[src/rtl/spi_slave.sv]
// SPI mode-0 slave: synchronizes the SPI pins into i_clk, shifts MSB-first bytes
// through RX/TX shift registers, with a one-deep TX holding register.
// Optional build macro SPI_SLAVE_UNDERRUN_EN enables the TX underrun pulse.

// state     | meaning
// ST_IDLE   | chip select high, MISO tri-stated, sclk edges ignored
// ST_ACTIVE | chip select low, shifting bytes, MISO driven
module spi_slave #(
  parameter int         SYNC_STAGES = 2,
  parameter logic [7:0] IDLE_BYTE   = 8'hFF
) (
  input  logic       i_clk,
  input  logic       i_rst_n,
  input  logic       i_sclk,
  input  logic       i_mosi,
  input  logic       i_cs_n,
  output logic       o_miso,
  output logic       o_miso_oe,
  input  logic       i_tx_valid,
  input  logic [7:0] i_tx_byte,
  output logic       o_tx_ready,
  output logic       o_rx_valid,
  output logic [7:0] o_rx_byte,
  output logic       o_tx_underrun
);

  typedef enum logic [0:0] {
    ST_IDLE   = 1'b0,
    ST_ACTIVE = 1'b1
  } state_t;

  state_t state_q, state_d;

  logic [SYNC_STAGES-1:0] sclk_sync;
  logic [SYNC_STAGES-1:0] mosi_sync;
  logic [SYNC_STAGES-1:0] cs_sync;
  logic                   sclk_prev;
  logic                   cs_prev;

  logic       sclk_s, mosi_s, cs_s;
  logic       sclk_rise, sclk_fall, cs_fall, cs_rise;
  logic       start_evt, stop_evt, bit_rise, bit_fall, load_evt;
  logic       miso_oe_d;

  logic [2:0] bit_cnt;
  logic       last_bit;
  logic [6:0] rx_shift;
  logic [7:0] tx_shift;
  logic [7:0] hold_byte;
  logic       hold_full;
  logic       rx_valid_q;
  logic [7:0] rx_byte_q;

  // cs_n synchronizer resets to 1 so reset release never looks like a select
  always_ff @(posedge i_clk or negedge i_rst_n) begin
    if (!i_rst_n) begin
      sclk_sync <= '0;
      mosi_sync <= '0;
      cs_sync   <= '1;
      sclk_prev <= 1'b0;
      cs_prev   <= 1'b1;
    end else begin
      sclk_sync <= {sclk_sync[SYNC_STAGES-2:0], i_sclk};
      mosi_sync <= {mosi_sync[SYNC_STAGES-2:0], i_mosi};
      cs_sync   <= {cs_sync[SYNC_STAGES-2:0], i_cs_n};
      sclk_prev <= sclk_s;
      cs_prev   <= cs_s;
    end
  end

  assign sclk_s    = sclk_sync[SYNC_STAGES-1];
  assign mosi_s    = mosi_sync[SYNC_STAGES-1];
  assign cs_s      = cs_sync[SYNC_STAGES-1];
  assign sclk_rise = sclk_s & ~sclk_prev;
  assign sclk_fall = ~sclk_s & sclk_prev;
  assign cs_fall   = ~cs_s & cs_prev;
  assign cs_rise   = cs_s & ~cs_prev;

  always_ff @(posedge i_clk or negedge i_rst_n) begin
    if (!i_rst_n) state_q <= ST_IDLE;
    else          state_q <= state_d;
  end

  always_comb begin
    state_d   = state_q;
    miso_oe_d = 1'b0;
    start_evt = 1'b0;
    stop_evt  = 1'b0;
    bit_rise  = 1'b0;
    bit_fall  = 1'b0;
    case (state_q)
      ST_IDLE: begin
        if (cs_fall) begin
          state_d   = ST_ACTIVE;
          start_evt = 1'b1;
        end
      end
      ST_ACTIVE: begin
        miso_oe_d = 1'b1;
        if (cs_rise) begin
          state_d  = ST_IDLE;
          stop_evt = 1'b1;
        end else begin
          bit_rise = sclk_rise;
          bit_fall = sclk_fall;
        end
      end
      default: state_d = ST_IDLE;
    endcase
  end

  // the falling edge that closes a byte reloads instead of shifting
  assign load_evt = start_evt | (bit_fall & last_bit);

  always_ff @(posedge i_clk or negedge i_rst_n) begin
    if (!i_rst_n) begin
      bit_cnt  <= 3'd0;
      last_bit <= 1'b0;
      rx_shift <= 7'd0;
    end else if (stop_evt || start_evt) begin
      bit_cnt  <= 3'd0;
      last_bit <= 1'b0;
    end else if (bit_rise) begin
      rx_shift <= {rx_shift[5:0], mosi_s};
      bit_cnt  <= bit_cnt + 3'd1;
      last_bit <= (bit_cnt == 3'd7);
    end else if (bit_fall) begin
      last_bit <= 1'b0;
    end
  end

  always_ff @(posedge i_clk or negedge i_rst_n) begin
    if (!i_rst_n) begin
      tx_shift <= IDLE_BYTE;
    end else if (load_evt) begin
      tx_shift <= hold_full ? hold_byte : IDLE_BYTE;
    end else if (bit_fall) begin
      tx_shift <= {tx_shift[6:0], 1'b0};
    end
  end

  // a transfer out of the holding register wins; ready is low while it is full
  always_ff @(posedge i_clk or negedge i_rst_n) begin
    if (!i_rst_n) begin
      hold_byte <= 8'h00;
      hold_full <= 1'b0;
    end else if (load_evt && hold_full) begin
      hold_full <= 1'b0;
    end else if (i_tx_valid && !hold_full) begin
      hold_byte <= i_tx_byte;
      hold_full <= 1'b1;
    end
  end

  always_ff @(posedge i_clk or negedge i_rst_n) begin
    if (!i_rst_n) begin
      rx_valid_q <= 1'b0;
      rx_byte_q  <= 8'h00;
    end else begin
      rx_valid_q <= bit_rise && (bit_cnt == 3'd7);
      if (bit_rise && (bit_cnt == 3'd7)) rx_byte_q <= {rx_shift, mosi_s};
    end
  end

`ifdef SPI_SLAVE_UNDERRUN_EN
  logic underrun_q;

  always_ff @(posedge i_clk or negedge i_rst_n) begin
    if (!i_rst_n) underrun_q <= 1'b0;
    else          underrun_q <= load_evt & ~hold_full;
  end

  assign o_tx_underrun = underrun_q;
`else
  assign o_tx_underrun = 1'b0;
`endif

  assign o_miso     = tx_shift[7];
  assign o_miso_oe  = miso_oe_d;
  assign o_tx_ready = ~hold_full;
  assign o_rx_valid = rx_valid_q;
  assign o_rx_byte  = rx_byte_q;

endmodule

[config.mk]
export PLATFORM = asap7
export DESIGN_NAME = spi_slave
export DESIGN_NICKNAME = d
export VERILOG_FILES = /design/src/rtl/spi_slave.sv
export SDC_FILE = /design/constraint.sdc
export NUM_CORES = 1
export LEC_CHECK = 0
export ABC_AREA = 1
export CORE_ASPECT_RATIO = 1.25
export CORE_UTILIZATION = 45
export CORNER = WC
export CTS_BUF_LIST = BUFx4_ASAP7_75t_R
export CTS_CLUSTER_SIZE = 8
export DETAILED_ROUTE_END_ITERATION = 8
export DONT_BUFFER_PORTS = 1
export PLACE_DENSITY = 0.59
export SLEW_MARGIN = 20
export SYNTH_ARGS = -nofsm -noshare
export SYNTH_HDL_FRONTEND = slang
export SYNTH_SLANG_ARGS = --single-unit
[constraint.sdc]
# times in ps, capacitances in fF
create_clock -name i_clk -period 440 [get_ports i_clk]
set_input_delay 44 -clock i_clk [delete_from_list [all_inputs] [get_ports i_clk]]
set_output_delay 44 -clock i_clk [all_outputs]
set_load 5 [all_outputs]
==> reports/metrics.yaml <==
timing:
  finalCriticalPeriod_ps: 418
  final_hold_viol_count: 0
  rsz0062_at_grt: "no"
  tightestPinTransition_ps: 153
  finalClockSkew_ps: 5.64
  setup_viol: 0
  slew_headroom_pct: 52.3
  period_share_pct: 95.0
  setup_tns_ps: 0
  final_max_slew_viol_count: 0
  max_freq_ghz: 2.39
global_route:
  gr-total-overflow: 0
  grt.total_usage_pct: 5.79
  grt_pass1_vias: 1823
  grt_max_degree: 36
  grt_pass1_wl_um: 814
synthesis:
  syn_avg_cell_area_um2: 0.148
  synthXorXnorAreaFrac_pct: 0.995
  synth_warnings: 1
  synth-simple-area-share_pct: 19.6
  ys_seq_elements: 46
  synth_comb_area_leader: "simple AND/OR/NAND/NOR gates"
  synth-adder-area-share_pct: 0
  netlist_area_um2: 32.2
  ys_types: 22
  synth_compound_area_share_pct: 16.7
  synthCells: 217
  ys_seq_area_share_pct: 54.1
cts:
  clock_path_buffers: 2
  hold_buffers: 23
  clock_latency_ps: 82
  cts_tree: "built"
  cts_setup_buffers: 0
  cts-root-buf: "BUFx4"
  htreeDepth: 2
  numCtsBuffers: 5
  clkSinkCount: 46
  path_clk_slew_ps: 38
power_and_ir_drop:
  switchingPower_uw: 103
  intPower_uw: 170
  power_density_nw_per_um2: 7000
  switching_share_pct: 37.7
  total_power_uw: 274
  power.share.sequential_pct: 45.9
  clock_power_share_pct: 18.1
  vdd_drop_max_mv: 2.02
  leakagePower_nw: 346
  p_comb_share_pct: 35.9
detailed_routing:
  drtIter0Drc: 16
  vias: 1884
  wl_um: 475
  ant_nets: 0
  drtPass1Iterations: 2
  post_drt_wl_per_cell_um: 1.30
  drc_errors: 0
  post_drt_via_cell_ratio: 5.15
job:
  drv_cap: 0
die:
  core-area_um2: 68.9
  start_util_pct: 46.8
  core.rowCount: 34
  io_pins: 27
  die_w_um: 9.57
  die_h_um: 11.5
  die-area_um2: 110
critical_path:
  cp.arrival_ps: 468
  worstPathMaxFanout: 18
  cp-end-kind: "flip-flop"
  crit_type: "flip-flop to flip-flop"
  cp.required_ps: 490
  critPathLaunchType: "flip-flop"
placed_design:
  dp_hpwl_um: 334
  io_buffers: 0
  place.gp.congestion: 0.513
finish:
  diodes: 0
  area_growth_pct: 21.4
  drive_above_1_share_pct: 17.8
  fillers: 404
  nets: 311
outcome:
  status: "completed"
min_path:
  hp-class: "input port to flip-flop"
[layout make-up]
type,instances,area [um^2],share of cell area [%]
inverters,45,2.13,5.44
clock buffers,6,0.612,1.56
clock inverters,2,0.117,0.298
multi-input cells,119,12.0,30.7
flip-flops and latches,46,17.4,44.6
tie cells,47,2.06,5.25
well taps,68,1.98,5.07
repair buffers,33,2.78,7.12
[cell families (layout without fill, tap and decap cells)]
kind of cell / count (synthesis) / after routing
buffers and inverters: 50 / 86
flip-flops: 46 / 46
XOR/XNOR: 2 / 2
other: 2 / 47
AO/OA/AOI/OAI: 50 / 50
AND/OR/NAND/NOR: 67 / 67
[sequential cells by signal, indices dropped and copies added (netlist names)]
signal	cells
hold_byte	8
o_rx_byte	8
tx_shift	8
rx_shift	7
bit_cnt	3
cs_sync	2
mosi_sync	2
sclk_sync	2
cs_prev	1
hold_full	1
last_bit	1
o_rx_valid	1
sclk_prev	1
state_q	1
[synthesized netlist by cell type]
cell type	n	share of area, %
INVx5	1	0.32
NOR2x2	1	0.45
AND2x2	2	0.54
INVx1	40	5.4
OAI21x1	19	6.9
NAND2x2	1	0.45
NOR2x1	31	8.4
BUFx2	4	0.90
TIEHIx1	1	0.14
TIELOx1	1	0.14
BUFx12f	1	0.81
INVx4	1	0.27
AND3x1	8	2.2
AO21x1	16	4.3
NAND3x2	1	0.90
XOR2x2	2	1.0
NAND2x1	21	5.7
NAND3x1	2	1.0
INVx2	2	0.36
DFFASRHQNx1	46	54
INVx3	1	0.23
AOI21x1	15	5.4
[metal layers]
metal | GRT usage [%] | routed length, um | up-vias
M5 | 2.04 | 11 | 0
M4 | 2.41 | 34 | 13
M2 | 13.1 | 188 | 1046
M3 | 11.0 | 240 | 54
M1 | - | - | 771
M6 | 0 | 0 | 0
M7 | 0 | 0 | -
[power by group through the flow]
stage / Combinational (mW) / Sequential (mW) / Clock (mW)
floorplan: 0.0841 / 0.126 / 0
global placement: 0.0921 / 0.128 / 0
detailed placement: 0.0924 / 0.128 / 0
CTS: 0.0982 / 0.126 / 0.0512
global route: 0.105 / 0.127 / 0.0535
finish: 0.0983 / 0.126 / 0.0497
[worst paths after layout]
check / startpoint / endpoint / slack [ps] / cells past startpoint
min in group asynchronous: i_rst_n / tx_shift[0]$_DFFE_PN1P_ / 22 / 4
worst min register to register: mosi_sync[0]$_DFF_PN0_ / mosi_sync[1]$_DFF_PN0_ / 68 / 1
worst max register to register: state_q$_DFF_PN0_ / o_rx_byte[1]$_DFFE_PN0P_ / 22 / 6
worst max-delay path: state_q$_DFF_PN0_ / o_rx_byte[1]$_DFFE_PN0P_ / 22 / 6
worst min-delay path: i_tx_byte[5] / hold_byte[5]$_DFFE_PN0P_ / 4 / 3
max in group asynchronous: i_rst_n / rx_shift[0]$_DFFE_PN0P_ / 250 / 7
[layout by cell type, fill, tap and decap left out]
cell,netlist,final
BUFx4,0,6
TIEHIx1,1,46
TIELOx1,1,1
BUFx2,4,29
BUFx10,0,2
NAND2x1,21,21
BUFx8,0,1
INVx2,2,4
DFFASRHQNx1,46,46
INVx3,1,1
NAND2x2,1,1
AND2x2,2,2
AND3x1,8,8
NOR2x2,1,1
INVx5,1,1
NAND3x2,1,1
INVx4,1,1
INVx1,40,40
BUFx3,0,1
OAI21x1,19,19
NOR2x1,31,31
NAND3x1,2,2
AO21x1,16,16
AOI21x1,15,15
XOR2x2,2,2
[worst max-delay path, cell delays in order, from the launching register on]
cell         delay (ps)
DFFASRHQNx1         122
INVx4                36
OAI21x1              34
NOR2x2               49
NAND2x2              83
NAND2x1              37
OAI21x1              18
[stage by stage]
stage / worst slack (ps) / instances / area [um^2] / util, % / hold slack, ps
after floorplan: 25.0 / 262 / 34.2 / - / 1.16
after global placement: 34.1 / 333 / 36.2 / 52.6 / 6.22
after detailed placement: 26.7 / 333 / 36.2 / 52.6 / 5.86
after CTS: 20.9 / 364 / 38.7 / 56.2 / 3.15
after global routing: 2.62 / 366 / 39.1 / 56.8 / 1.18
final: 21.8 / 366 / 39.1 / 56.8 / 4.18
Note: power is estimated with default switching activity, not from simulation.
